--- src/rtl/usb_rx_link_ctrl.sv ---
// Receive-side link sequencer for OUT/SETUP transactions: token -> DATA PID check ->
// payload end -> ACK/NAK decision, with per-endpoint data toggle and SOP timeout.
module usb_rx_link_ctrl #(
    parameter int NUM_EP      = 4,
    parameter int TIMEOUT_CYC = 90,
    parameter int CNT_W       = 8
) (
    input  logic              clk,
    input  logic              rst,
    input  logic              token_valid,
    input  logic              token_is_setup,
    input  logic [3:0]        token_endp,
    input  logic              rx_abort,
    output logic              rx_data_on,
    input  logic              rx_sop_en,
    input  logic [7:0]        rx_pid_byte,
    input  logic              rx_lt_eop_en,
    input  logic              crc16_err,
    input  logic              ep_nak,
    output logic              hs_valid,
    output logic [7:0]        hs_pid,
    output logic              xfer_ok,
    output logic [3:0]        xfer_endp,
    output logic              rx_timeout,
    output logic              pid_err,
    output logic              busy,
    output logic [NUM_EP-1:0] ep_toggle
);

    localparam logic [7:0] PID_DATA0 = 8'hC3;
    localparam logic [7:0] PID_DATA1 = 8'h4B;
    localparam logic [7:0] PID_ACK   = 8'hD2;
    localparam logic [7:0] PID_NAK   = 8'h5A;

    typedef enum logic [1:0] {IDLE, WAIT_SOP, RECV, HS} state_t;

    state_t            state, state_d;
    logic [CNT_W-1:0]  cnt, cnt_d;
    logic              is_setup, is_setup_d;
    logic              pid_tog, pid_tog_d;
    logic [3:0]        endp_d;
    logic [NUM_EP-1:0] tog_d;
    logic              hs_valid_d, xfer_ok_d, rx_timeout_d, pid_err_d;
    logic [7:0]        hs_pid_d;
    logic              cur_tog;
    logic              tog_wr;
    logic              tog_val;

    always_comb begin
        cur_tog = 1'b0;
        for (int i = 0; i < NUM_EP; i++)
            if (32'(xfer_endp) == i) cur_tog = ep_toggle[i];
    end

    always_comb begin
        state_d      = state;
        cnt_d        = cnt;
        is_setup_d   = is_setup;
        pid_tog_d    = pid_tog;
        endp_d       = xfer_endp;
        hs_valid_d   = 1'b0;
        hs_pid_d     = 8'h00;
        xfer_ok_d    = 1'b0;
        rx_timeout_d = 1'b0;
        pid_err_d    = 1'b0;
        tog_wr       = 1'b0;
        tog_val      = 1'b0;
        if (rx_abort) begin
            state_d = IDLE;
        end else begin
            case (state)
                IDLE: begin
                    if (token_valid && (32'(token_endp) < NUM_EP)) begin
                        endp_d     = token_endp;
                        is_setup_d = token_is_setup;
                        cnt_d      = '0;
                        state_d    = WAIT_SOP;
                    end
                end
                WAIT_SOP: begin
                    cnt_d = cnt + 1'b1;
                    if (rx_sop_en) begin
                        if (rx_pid_byte == PID_DATA0 || rx_pid_byte == PID_DATA1) begin
                            pid_tog_d = (rx_pid_byte == PID_DATA1);
                            state_d   = RECV;
                        end else begin
                            pid_err_d = 1'b1;
                            state_d   = IDLE;
                        end
                    end else if (cnt == CNT_W'(TIMEOUT_CYC - 1)) begin
                        rx_timeout_d = 1'b1;
                        state_d      = IDLE;
                    end
                end
                RECV: begin
                    // Decision is registered on the EOP edge so the handshake
                    // is visible during the single HS cycle.
                    if (rx_lt_eop_en) begin
                        state_d = HS;
                        if (crc16_err) begin
                            hs_valid_d = 1'b0;
                        end else if (is_setup && pid_tog) begin
                            pid_err_d = 1'b1;
                        end else if (is_setup) begin
                            hs_valid_d = 1'b1;
                            hs_pid_d   = PID_ACK;
                            xfer_ok_d  = 1'b1;
                            tog_wr     = 1'b1;
                            tog_val    = 1'b1;
                        end else if (ep_nak) begin
                            hs_valid_d = 1'b1;
                            hs_pid_d   = PID_NAK;
                        end else if (pid_tog != cur_tog) begin
                            hs_valid_d = 1'b1;
                            hs_pid_d   = PID_ACK;
                        end else begin
                            hs_valid_d = 1'b1;
                            hs_pid_d   = PID_ACK;
                            xfer_ok_d  = 1'b1;
                            tog_wr     = 1'b1;
                            tog_val    = ~cur_tog;
                        end
                    end
                end
                HS: state_d = IDLE;
                default: state_d = IDLE;
            endcase
        end
    end

    always_comb begin
        tog_d = ep_toggle;
        for (int i = 0; i < NUM_EP; i++)
            if (tog_wr && 32'(xfer_endp) == i) tog_d[i] = tog_val;
    end

    always_ff @(posedge clk or posedge rst) begin
        if (rst) begin
            state      <= IDLE;
            cnt        <= '0;
            is_setup   <= 1'b0;
            pid_tog    <= 1'b0;
            xfer_endp  <= 4'd0;
            ep_toggle  <= '0;
            hs_valid   <= 1'b0;
            hs_pid     <= 8'h00;
            xfer_ok    <= 1'b0;
            rx_timeout <= 1'b0;
            pid_err    <= 1'b0;
            busy       <= 1'b0;
            rx_data_on <= 1'b0;
        end else begin
            state      <= state_d;
            cnt        <= cnt_d;
            is_setup   <= is_setup_d;
            pid_tog    <= pid_tog_d;
            xfer_endp  <= endp_d;
            ep_toggle  <= tog_d;
            hs_valid   <= hs_valid_d;
            hs_pid     <= hs_pid_d;
            xfer_ok    <= xfer_ok_d;
            rx_timeout <= rx_timeout_d;
            pid_err    <= pid_err_d;
            busy       <= (state_d != IDLE);
            rx_data_on <= (state_d == WAIT_SOP) || (state_d == RECV);
        end
    end

endmodule

--- config.mk ---
export PLATFORM = ihp-sg13g2
export DESIGN_NAME = usb_rx_link_ctrl
export DESIGN_NICKNAME = d
export VERILOG_FILES = /design/src/rtl/usb_rx_link_ctrl.sv
export SDC_FILE = /design/constraint.sdc
export NUM_CORES = 1
export LEC_CHECK = 0
export BUFFER_PORTS_ARGS = -buffer_cell sg13g2_buf_2
export CAP_MARGIN = 10
export CORE_ASPECT_RATIO = 0.7
export CORE_MARGIN = 25
export CORE_UTILIZATION = 29
export DETAILED_ROUTE_END_ITERATION = 8
export GPL_ROUTABILITY_DRIVEN = 0
export MAX_ROUTING_LAYER = Metal4
export PLACE_DENSITY = 0.52
export SETUP_SLACK_MARGIN = 0.05
export SYNTH_ARGS = -nofsm -noshare
export SYNTH_HDL_FRONTEND = slang
export SYNTH_SLANG_ARGS = --single-unit
export TNS_END_PERCENT = 20
--- constraint.sdc ---
create_clock -name clk -period 1.45 [get_ports clk]
set_input_delay 0.2175 -clock clk [delete_from_list [all_inputs] [get_ports clk]]
set_output_delay 0.2175 -clock clk [all_outputs]
set_load 0.03 [all_outputs]
; ---- Word level (Yosys, flattened, before mapping)
; Index checks and enable logic that the tools add are counted.
; Widths: inputs -> output; s select.
[word_totals]
reg_bits = 34
in_bits = 21
out_inout_bits = 22
word_cells = 100
[op_classes]
addsub = 1
order_cmp = 1
n_eq_ne = 13
mux = 52
n_bitwise = 2
reduce_logical = 15
[op_table]
columns = cell, count
row1 = $mux 8, 8
row2 = $mux 1, 35
row3 = $eq 8x7->1 const B, 2
row4 = $pmux 8 s2, 1
row5 = $mux 2, 6
row6 = $add 8x1->8 const B, 1
row7 = $eq 4x2->1 const B, 2
row8 = $eq 8x8->1 const B, 1
row9 = $pmux 2 s4, 1
row10 = $eq 2x2->1 const B, 3
row11 = $logic_and 1x1->1, 6
row12 = $reduce_and 3->1, 2
row13 = $eq 2x1->1 const B, 2
row14 = $eq 4x1->1 const B, 1
row15 = $logic_not 4->1, 1
row16 = $lt 4x3->1 const B, 1
row17 = $reduce_and 4->1, 1
row18 = $reduce_bool 2->1, 2
row19 = $logic_not 2->1, 1
row20 = $logic_or 1x1->1, 2
row21 = $ne 2x2->1 const B, 1
row22 = $not 1->1, 2
row23 = $pmux 1 s2, 1
row24 = $ne 1x1->1, 1

; ---- Longest topological paths before layout
; Gate-level depths: netlist of run 1.
[logic_depth]
depth_word = 15
ltp_mapped = 6
ltp_nobuf = 5

; ---- Least setup slack after synthesis of run 1
; No wires, ideal clock.
[synth_path]
kind = reg2reg
from = reg xfer_endp[0]
to = reg ep_toggle[0]
setup_time_ps = 130
arrival_ps = 1016
t_required_ps = 1320
setup_slack_ps = 305
stages_incl_launch_ff = 6
n_path_buf = 1
synth_period_minus_slack_ps = 1145
path_cell_list = dfrbpq_1 buf_8 mux2_1 a22oi_1 a22oi_1 o21ai_1
[synth_between]
elab_chain_cells = 15
elab_cells_between_ends = 27
classes_between = eq/ne (4) / mux (20) / bitwise (1) / reduce/logical (2)
[synth_rtl]
columns = element, line_no
row1 = start: declaration, 23  ; output logic [3:0] xfer_endp,
row2 = start signal: assignment, 157  ; xfer_endp <= endp_d;
row3 = $logic_not 4->1, "52, 134"
row4 = $mux 1 (4 in a row), 52  ; if (32'(xfer_endp) == i) cur_tog = ep_toggle[i];
row5 = $ne 1x1->1, 113  ; end else if (pid_tog != cur_tog) begin
row6 = $mux 1, 113
row7 = $mux 1, 110  ; end else if (ep_nak) begin
row8 = $mux 1, 104  ; end else if (is_setup) begin
row9 = $mux 1, 102  ; end else if (is_setup && pid_tog) begin
row10 = $mux 1, 100  ; if (crc16_err) begin
row11 = $mux 1, 98  ; if (rx_lt_eop_en) begin
row12 = $mux 1, 71  ; case (state)
row13 = $mux 1, 68  ; if (rx_abort) begin
row14 = $logic_and 1x1->1, 134  ; if (tog_wr && 32'(xfer_endp) == i) tog_d[i] = tog_val;
row15 = end signal: assignment, 158  ; ep_toggle <= tog_d;
row16 = end: declaration, 27  ; output logic [NUM_EP-1:0] ep_toggle
; Several ways; a longest one is shown, not always the timed one.
; A chain may end at the register's enable or synchronous reset.

; ---- Worst setup path after layout of run 1
; Ends and elaborated chain as after synthesis.

==> results of run 1 <==
-- critical path, cell delays in order (launching register included) --
cell	delay [ps]
dfrbpq_1	230
mux2_1	180
a22oi_1	230
a22oi_1	250
o21ai_1	130
-- stage by stage --
stage                     instances   util  instance area [um^2]
after floorplan                 157      -                  2590
after global placement          194  0.344                  2910
after detailed placement        194  0.344                  2910
after CTS                       199  0.353                  2980
after global routing            199  0.353                  2980
final                           199  0.353                  2980
-- worst min path at each step --
stage | startpoint | to | slack [ps] | depth (start not counted)
2_1_floorplan | cnt[7] | cnt[7] | 270 | 2
3_3_place_gp | cnt[7] | cnt[7] | 280 | 2
3_5_place_dp | cnt[7] | cnt[7] | 290 | 2
4_1_cts | ep_nak | hs_pid[7] | 190 | 2
5_1_grt | ep_nak | hs_pid[7] | 180 | 2
6_report | ep_nak | hs_pid[7] | 190 | 2
-- state kept, by name, indices dropped and copies added, names as in the netlist, 2 cells and up --
register	flops
state	2
xfer_endp	4
hs_pid	3
ep_toggle	4
cnt	8
-- cells by family (layout without fill, tap and decap cells) --
| group | after synthesis | in the layout | synth area share |
|---|---|---|---|
| XOR/XNOR | 1 | 1 | 0.00564 |
| buffers and inverters | 18 | 60 | 0.0500 |
| AND/OR/NAND/NOR | 66 | 66 | 0.238 |
| flip-flops | 28 | 28 | 0.533 |
| other | 1 | 3 | 0.00282 |
| multiplexers | 6 | 6 | 0.0430 |
| AO/OA/AOI/OAI | 35 | 35 | 0.128 |
-- power groups by stage --
stage | Sequential [mW] | Clock (mW) | Combinational (mW)
after floorplan | 1.16 | 0 | 0.124
after detailed placement | 1.16 | 0 | 0.181
final | 1.14 | 0.283 | 0.182
after global routing | 1.14 | 0.325 | 0.201
after CTS | 1.14 | 0.293 | 0.182
after global placement | 1.16 | 0 | 0.184
-- synth_stat cells --
library cell  count
nand2_1          17
nand4_1           6
and2_1            2
nor3_1            6
mux2_2            1
nand3_1           3
and3_1            3
dfrbpq_1         28
and4_1            1
nand3b_1          1
or3_1             2
nor4_1            1
a21oi_1           7
inv_1            10
o21ai_1          24
nand2b_1          7
xor2_1            1
nor2b_1           4
buf_1             7
nor3_2            3
mux2_1            5
buf_8             1
a22oi_1           2
nor2_1            9
tielo             1
a21o_1            2
or2_1             1
-- area by class of cell --
type	instances	share of cell area
clock buffers	5	0.0243
inverters	10	0.0182
multi-input cells	108	0.357
flip-flops and latches	28	0.460
tie cells	3	0.00729
repair buffers	45	0.133
-- layer usage --
layer	part of all wire	track usage	up-vias
Metal2	0.45	0.0716	535
Metal4	0.0070	0	0
Metal3	0.55	0.0670	4
Metal1	-	-	638
Metal5	0	-	-
==> reports/metrics.cfg, run 1 <==
[power]
netSwitchingFraction=0.187
internal_power_mw=1.31
seqPwrFrac=0.710
comb_power_share=0.113
p_switching_mw=0.300
p_total_mw=1.61
static-leakage-power_nw=352
ir_drop_uv=6370
power_per_cell_area_mw_per_mm2=538
p_clk_frac=0.177

[floorplan]
taps=0
initial_core_util=0.305
dieWidth_um=163
die_h_um=129
num_rows=20
io_pins=43
core_area_mm2=0.00846
die-area_mm2=0.0210

[setup_path]
startpoint=xfer_endp[0]
reg2reg_depth=4
reg2reg_from=xfer_endp[0]
crit_arrival_ps=1220
worstSetupPathType=reg -> reg
cp-end-kind=flop
reg2reg_to=ep_toggle[0]
cp-start-kind=flop
crit_end=ep_toggle[0]
crit_fanout=6
r2r_slack_ps=290
required_ps=1510

[grt]
grt_pass1_vias=1293
grt_pass1_wl_mm=7.92
grt_use_total=0.0483
overflow=0
antenna_found_initial=0
grt_max_degree=9

[synth]
synthCells=155
ys_types=27
synth_top_area_frac=0.533
avgSynthCellArea_um2=16.6
ys.warnings.count=1
synthesis.area_mm2=0.00257
yosysTopAreaCell=dfrbpq_1
synth_seq_cells=28
synth_area_leaders=dfrbpq_1 (53%), o21ai_1 (8.5%), nand2_1 (4.8%)
seq_area_frac_synth=0.533

[routing]
wl_metal4_um=37
wl_metal2_mm=2.35
drt-initial-drc-count=39
dr_wl_metal3_mm=2.87
drcViolationCount=0
finalWirelength_mm=5.26
vias_per_cell=5.91
via_count=1177
ant_nets=0
wl_per_cell_um=26.4
first_pass_iters=4

[timing]
fin_ws_ps=290
max_slew_margin=0.878
setup_viol=0
final.min_clock_period_ps=1160
rsz0062_at_grt=no
fin_crit_sh=0.800
hold_slack_ps=193
worst_pin_slew_ps=305
finalClockSkew_ps=6.43
finalSetupTns_ps=0
finalMaxSlewViolations=0
finalHoldViolCount=0
drv_fanout=0
max_freq_mhz=862

[layout]
num-nets-final=222
final_cell_mix=buf_2 (39), dfrbpq_1 (28), o21ai_1 (24), nand2_1 (17), inv_1 (10)
antenna_cells=0
final-seq-area_mm2=0.00137
layout_commonest_cell=buf_2
fillers=559
drive_gt1_frac=0.241
multi_input_area_mm2=0.00107
syn_to_final_growth_pct=15.9

[place]
io_buffers=39
hpwl_mm=4.23
dp_slack_ps=299

[cts]
clk_latency_ps=200
clock_path_buffers=2
post-cts-setup-buffers=0
htree_levels=2
cts_hold_buf=0
clkSinkCount=28
path_clk_slew_ps=50
cts_resized=0
cts_tree=done
numCtsBuffers=5
cts_root_buffer=buf_4

[run]
maxCapViolCount=0

[hold_path]
hold_class=in -> reg

[outcome]
outcome=completed

No activity file was read; power rests on OpenSTA's default activity.
==> run 2, diff against run 1 <==
--- a/config.mk
+++ b/config.mk
@@ -13,7 +13,7 @@
 export DETAILED_ROUTE_END_ITERATION = 8
 export GPL_ROUTABILITY_DRIVEN = 0
 export MAX_ROUTING_LAYER = Metal4
-export PLACE_DENSITY = 0.52
+export PLACE_DENSITY = 0.54
 export SETUP_SLACK_MARGIN = 0.05
 export SYNTH_ARGS = -nofsm -noshare
 export SYNTH_HDL_FRONTEND = slang
==> constraint.sdc (replaced) <==
create_clock -name clk -period 0.96 [get_ports clk]
set_input_delay 0.144 -clock clk [delete_from_list [all_inputs] [get_ports clk]]
set_output_delay 0.144 -clock clk [all_outputs]
set_load 0.03 [all_outputs]
==> run 2 against run 1 <==
  * The flow now finishes with violations (setup timing)
  * Largest cell class unchanged
  * Critical path depth up 2
  * Clock-buffer cell count up 3
  * Highest routed layer unchanged
  * Register-to-register slack worse by 320 ps
==> reports/metrics.cfg, run 2 (synthesis results as in run 1) <==
[timing]
final.min_clock_period_ps=988  ; was 1160 ps
finalSetupTns_ps=-85.6  ; was 0 ps
max_freq_mhz=1010  ; was 862 MHz
worst_pin_slew_ps=261  ; was 305 ps
finalMaxSlewViolations=0  ; unchanged
max_slew_margin=0.896  ; was 0.878
setup_viol=4  ; was 0
fin_ws_ps=-27.7  ; was 290 ps
finalHoldViolCount=0  ; unchanged
fin_crit_sh=1.03  ; was 0.800
finalClockSkew_ps=6.87  ; was 6.43 ps
drv_fanout=0  ; unchanged
rsz0062_at_grt=yes  ; was no

[cts]
htree_levels=2  ; unchanged
numCtsBuffers=5  ; unchanged
cts_root_buffer=buf_4  ; unchanged
cts_tree=done  ; unchanged
cts_hold_buf=0  ; unchanged
clkSinkCount=28  ; unchanged
path_clk_slew_ps=50  ; about the same
clock_path_buffers=2  ; unchanged
clk_latency_ps=200  ; about the same

[place]
hpwl_mm=4.52  ; was 4.23 mm
dp_cells=221  ; was 194
io_buffers=39  ; unchanged
dpl-instance-area_mm2=0.00314  ; was 0.00291 mm^2

[routing]
vias_per_cell=5.69  ; was 5.91
via_count=1348  ; was 1177
ant_nets=0  ; unchanged
dr_wl_metal3_mm=3.06  ; was 2.87 mm
wl_metal4_um=117  ; was 37 um
wl_per_cell_um=24.1  ; was 26.4 um
wl_metal2_mm=2.55  ; was 2.35 mm
finalWirelength_mm=5.72  ; was 5.26 mm
first_pass_iters=4  ; unchanged
drt-initial-drc-count=38  ; was 39
drcViolationCount=0  ; unchanged

[power]
ir_drop_uv=7740  ; was 6370 uV
static-leakage-power_nw=332  ; was 352 nW
p_total_mw=2.55  ; was 1.61 mW
power_per_cell_area_mw_per_mm2=746  ; was 538 mW/mm^2

[floorplan]
io_pins=43  ; unchanged
initial_core_util=0.305  ; unchanged
taps=0  ; unchanged
die-area_mm2=0.0210  ; unchanged
die_h_um=129  ; unchanged
core_area_mm2=0.00846  ; unchanged
num_rows=20  ; unchanged
dieWidth_um=163  ; unchanged

[layout]
finalInstanceArea_mm2=0.00342  ; was 0.00298 mm^2
largestRegisters=cnt: 8 flops, ep_toggle: 4 flops, xfer_endp: 4 flops  ; unchanged
post-route-util=0.404  ; was 0.353
num-nets-final=257  ; was 222
syn_to_final_growth_pct=32.8  ; was 15.9%
final_cells=237  ; was 199
final-seq-area_mm2=0.00138  ; was 0.00137 mm^2
largest_reg_flops=8  ; unchanged
antenna_cells=0  ; unchanged
regMostFlops=cnt  ; unchanged
layout_commonest_cell=buf_2  ; unchanged
fillers=532  ; was 559
drive_gt1_frac=0.321  ; was 0.241
multi_input_area_mm2=0.00114  ; was 0.00107 mm^2
final_cell_mix=buf_2 (46), buf_1 (32), dfrbpq_1 (26), o21ai_1 (24), nand2_1 (15)  ; was buf_2 (39), dfrbpq_1 (28), o21ai_1 (24), nand2_1 (17), inv_1 (10)

[setup_path]
cp_slowest_cell=dfrbpq_2  ; was a22oi_1
critical_path.max_stage_delay_ps=190  ; was 250 ps
crit_arrival_ps=1060  ; was 1220 ps
crit_fanout=5  ; was 6
worstSetupPathType=reg -> reg  ; unchanged
required_ps=1030  ; was 1510 ps
crit_path_cell_trace=nand2b_2 -> or3_1 -> nor3_2 -> a22oi_1 -> buf_4 -> o21ai_1  ; was mux2_1 -> a22oi_1 -> a22oi_1 -> o21ai_1
cp-end-kind=flop  ; unchanged
critical_path_buf_inv_count=1  ; was 0
cp-start-kind=flop  ; unchanged
crit_family=simple AND/OR/NAND/NOR gates  ; was compound AO/OA/AOI/OAI gates

[grt]
grt_pass1_wl_mm=8.50  ; was 7.92 mm
grt_pass1_vias=1427  ; was 1293
grt_use_total=0.0522  ; was 0.0483
overflow=0  ; unchanged
antenna_found_initial=0  ; unchanged
grt_max_degree=9  ; unchanged

[outcome]
outcome=finished with violations  ; was completed
violations=setup timing

[hold_path]
hold_class=in -> reg  ; unchanged

[run]
maxCapViolCount=0  ; unchanged

-- run 2: changes by cell type in the layout (fill, tap and decap cells not counted), sizes merged --
cell and delta:
buf +38
-- run 2: metal layers --
metal / global-route usage / part of all wire / up-vias
Metal5: - / 0 / -
Metal4: 0 / 0.020 / 0
Metal3: 0.0728 / 0.53 / 15
Metal2: 0.0767 / 0.44 / 622
Metal1: - / - / 711
-- run 2: worst reg2reg max path, stage by stage, from the launching register on --
cell and delay [ps]:
dfrbpq_2 190, nand2b_2 120, or3_1 180, nor3_2 90, a22oi_1 100, buf_4 100, o21ai_1 80
-- run 2: worst paths after layout --
| path | to | depth (start not counted) | slack (ps) | from |
|---|---|---|---|---|
| worst max-delay path | ep_toggle[2] | 6 | -30 | state[0] |
| worst min-delay path | hs_pid[7] | 2 | 130 | ep_nak |
| worst max register to register | ep_toggle[2] | 6 | -30 | state[0] |
| worst min register to register | cnt[7] | 2 | 300 | cnt[7] |
| max in group asynchronous | ep_toggle[2] | 3 | 460 | rst |
| min in group asynchronous | is_setup | 2 | 200 | rst |
-- run 2: final cells by class --
cell class                      count  share of cell area
Tie cell                            3             0.00637
Timing Repair Buffer               80               0.213
Clock buffer                        8              0.0276
Sequential cell                    28               0.402
Inverter                           10              0.0159
Multi-Input combinational cell    108               0.335
-- run 2: where the power goes --
part | switching, mW | internal [mW]
Clock | 0.254 | 0.228
Combinational | 0.202 | 0.156
Sequential | 0.0428 | 1.67
-- run 2: per-stage QoR --
stage | setup slack (ps) | hold WS [ps]
5_1_grt | -92.8 | 113
4_1_cts | 0.675 | 118
3_3_place_gp | -44.3 | 285
3_5_place_dp | -72.1 | 288
6_report | -27.7 | 126
2_1_floorplan | -111 | 220
-- run 2: what timing repair did --
action	4_1_cts	5_1_grt
setup buffers	8	0
pin swaps	10	3
setup endpoints to repair	18	25
gates resized for setup	10	11
==> run 3, diff against run 2 <==
==> constraint.sdc (replaced) <==
create_clock -name clk -period 0.96 [get_ports clk]
set_input_delay 0.192 -clock clk [delete_from_list [all_inputs] [get_ports clk]]
set_output_delay 0.192 -clock clk [all_outputs]
set_load 0.03 [all_outputs]
==> run 3 against run 2 <==
  * The flow still finishes with violations (setup timing)
  * Critical path type unchanged
  * Highest routed layer unchanged
  * Critical path depth unchanged
  * Combinational power up 3%
  * Global-route usage down 0.13 points
  * Clock-buffer cell count unchanged
==> reports/metrics.cfg, run 3 (synthesis results as in run 1) <==
[cts]
clock_path_buffers=2  ; unchanged
path_clk_slew_ps=60  ; was 50 ps
cts_tree=done  ; unchanged
clk_latency_ps=200  ; about the same
numCtsBuffers=5  ; unchanged
clkSinkCount=28  ; unchanged
htree_levels=2  ; unchanged
cts_root_buffer=buf_4  ; unchanged

[timing]
final.min_clock_period_ps=983  ; was 988 ps
rsz0062_at_grt=yes  ; unchanged
max_slew_margin=0.923  ; was 0.896
fin_ws_ps=-23.4  ; was -27.7 ps
fin_crit_sh=1.02  ; was 1.03
max_freq_mhz=1020  ; was 1010 MHz
setup_viol=4  ; unchanged
worst_pin_slew_ps=194  ; was 261 ps
finalHoldViolCount=0  ; unchanged
finalClockSkew_ps=9.46  ; was 6.87 ps
drv_fanout=0  ; unchanged
finalMaxSlewViolations=0  ; unchanged

[routing]
first_pass_iters=3  ; was 4
finalWirelength_mm=5.60  ; was 5.72 mm
drcViolationCount=0  ; unchanged
via_count=1294  ; was 1348
vias_per_cell=5.48  ; was 5.69
drt-initial-drc-count=51  ; was 38
ant_nets=0  ; unchanged
wl_per_cell_um=23.7  ; was 24.1 um

[floorplan]
die_h_um=129  ; unchanged
die-area_mm2=0.0210  ; unchanged
taps=0  ; unchanged
core_area_mm2=0.00846  ; unchanged
io_pins=43  ; unchanged
num_rows=20  ; unchanged
dieWidth_um=163  ; unchanged
initial_core_util=0.305  ; unchanged

[run]
maxCapViolCount=0  ; unchanged

[layout]
largest_reg_flops=8  ; unchanged
num-nets-final=256  ; was 257
finalInstanceArea_mm2=0.00341  ; was 0.00342 mm^2
final_cell_mix=buf_2 (47), buf_1 (30), dfrbpq_1 (25), o21ai_1 (24), nand2_1 (15)  ; was buf_2 (46), buf_1 (32), dfrbpq_1 (26), o21ai_1 (24), nand2_1 (15)
layout_commonest_cell=buf_2  ; unchanged
regMostFlops=cnt  ; unchanged
drive_gt1_frac=0.331  ; was 0.321
largestRegisters=cnt: 8 flops, ep_toggle: 4 flops, xfer_endp: 4 flops  ; unchanged
syn_to_final_growth_pct=32.6  ; was 32.8%
antenna_cells=0  ; unchanged

[power]
power_per_cell_area_mw_per_mm2=745  ; was 746 mW/mm^2
static-leakage-power_nw=328  ; was 332 nW
ir_drop_uv=7740  ; about the same

[setup_path]
crit_family=simple AND/OR/NAND/NOR gates  ; unchanged
required_ps=1030  ; about the same
reg2reg_depth=6  ; unchanged
cp-end-kind=flop  ; unchanged
critical_path_buf_inv_count=1  ; unchanged
worstSetupPathType=reg -> reg  ; unchanged
cp_slowest_cell=dfrbpq_2  ; unchanged
crit_path_cell_trace=nand2b_2 -> or3_1 -> nor3_2 -> a22oi_1 -> buf_4 -> o21ai_1  ; unchanged
crit_arrival_ps=1050  ; was 1060 ps
cp-start-kind=flop  ; unchanged
path_depth=6  ; unchanged
critical_path.max_stage_delay_ps=210  ; was 190 ps
crit_fanout=5  ; unchanged

[outcome]
outcome=finished with violations  ; unchanged
violations=setup timing  ; unchanged

[place]
io_buffers=39  ; unchanged
dp_slack_ps=-153  ; was -72.1 ps
dpl-instance-area_mm2=0.00315  ; was 0.00314 mm^2
hpwl_mm=4.52  ; about the same

[grt]
grt_pass1_vias=1414  ; was 1427
overflow=0  ; unchanged
grt_pass1_wl_mm=8.27  ; was 8.50 mm
grt_use_total=0.0508  ; was 0.0522
antenna_found_initial=0  ; unchanged
grt_max_degree=9  ; unchanged

[hold_path]
hold_class=in -> reg  ; unchanged
holdPathStages=2  ; unchanged

## run 3: cell count changes in the layout (fill, tap and decap cells not counted), sizes merged
cell,before,now
buf,88,87
## run 3: through the flow
step / setup TNS (ps) / instances / hold slack, ps / power [mW] / utilization
final: -68.3 / 236 / 172 / 2.54 / 0.404
after global routing: -465 / 236 / 160 / 2.64 / 0.404
after CTS: -11.2 / 236 / 170 / 2.53 / 0.392
after detailed placement: -926 / 224 / 288 / 2.07 / 0.373
after global placement: -783 / 224 / 282 / 2.07 / 0.373
after floorplan: -510 / 157 / 268 / 1.94 / -
## run 3: area by class of cell
cell class,count,area (um^2)
fillers,551,5040
flip-flops and latches,28,1380
multi-input cells,108,1140
repair buffers,79,722
clock buffers,8,94.3
inverters,10,54.4
tie cells,3,21.8
## run 3: path summary, 6_finish.rpt
path	from	to	slack, ps
worst max-delay path	state[0]	ep_toggle[3]	-20
min in group asynchronous	rst	state[0]	350
worst min register to register	cnt[7]	cnt[7]	300
max in group asynchronous	rst	ep_toggle[3]	390
worst max register to register	state[0]	ep_toggle[3]	-20
worst min-delay path	ep_nak	hs_pid[7]	170
## run 3: routing by layer
layer   routed length, um  vias up  track usage
Metal1                  -      715            -
Metal5                  0        -            -
Metal4                 41        0            0
Metal2               2500      569       0.0743
Metal3               3060       10       0.0713
## run 3: repair_timing
action,4_1_cts,5_1_grt
hold endpoints to repair,0,0
gates resized for setup,6,18
hold buffers,0,0
endpoints found under the setup margin,19,27
pin swaps,8,7
setup buffers,4,0
## run 3: power breakdown
| group | total, mW | switching [mW] | internal (mW) |
|---|---|---|---|
| clock network | 0.470 | 0.242 | 0.228 |
| logic | 0.367 | 0.207 | 0.160 |
| registers | 1.71 | 0.0398 | 1.67 |
## run 3: worst register-to-register path, stage delays in order, from the launching register on
cell	delay (ps)
dfrbpq_2	210
nand2b_2	130
or3_1	170
nor3_2	80
a22oi_1	90
buf_4	100
o21ai_1	80
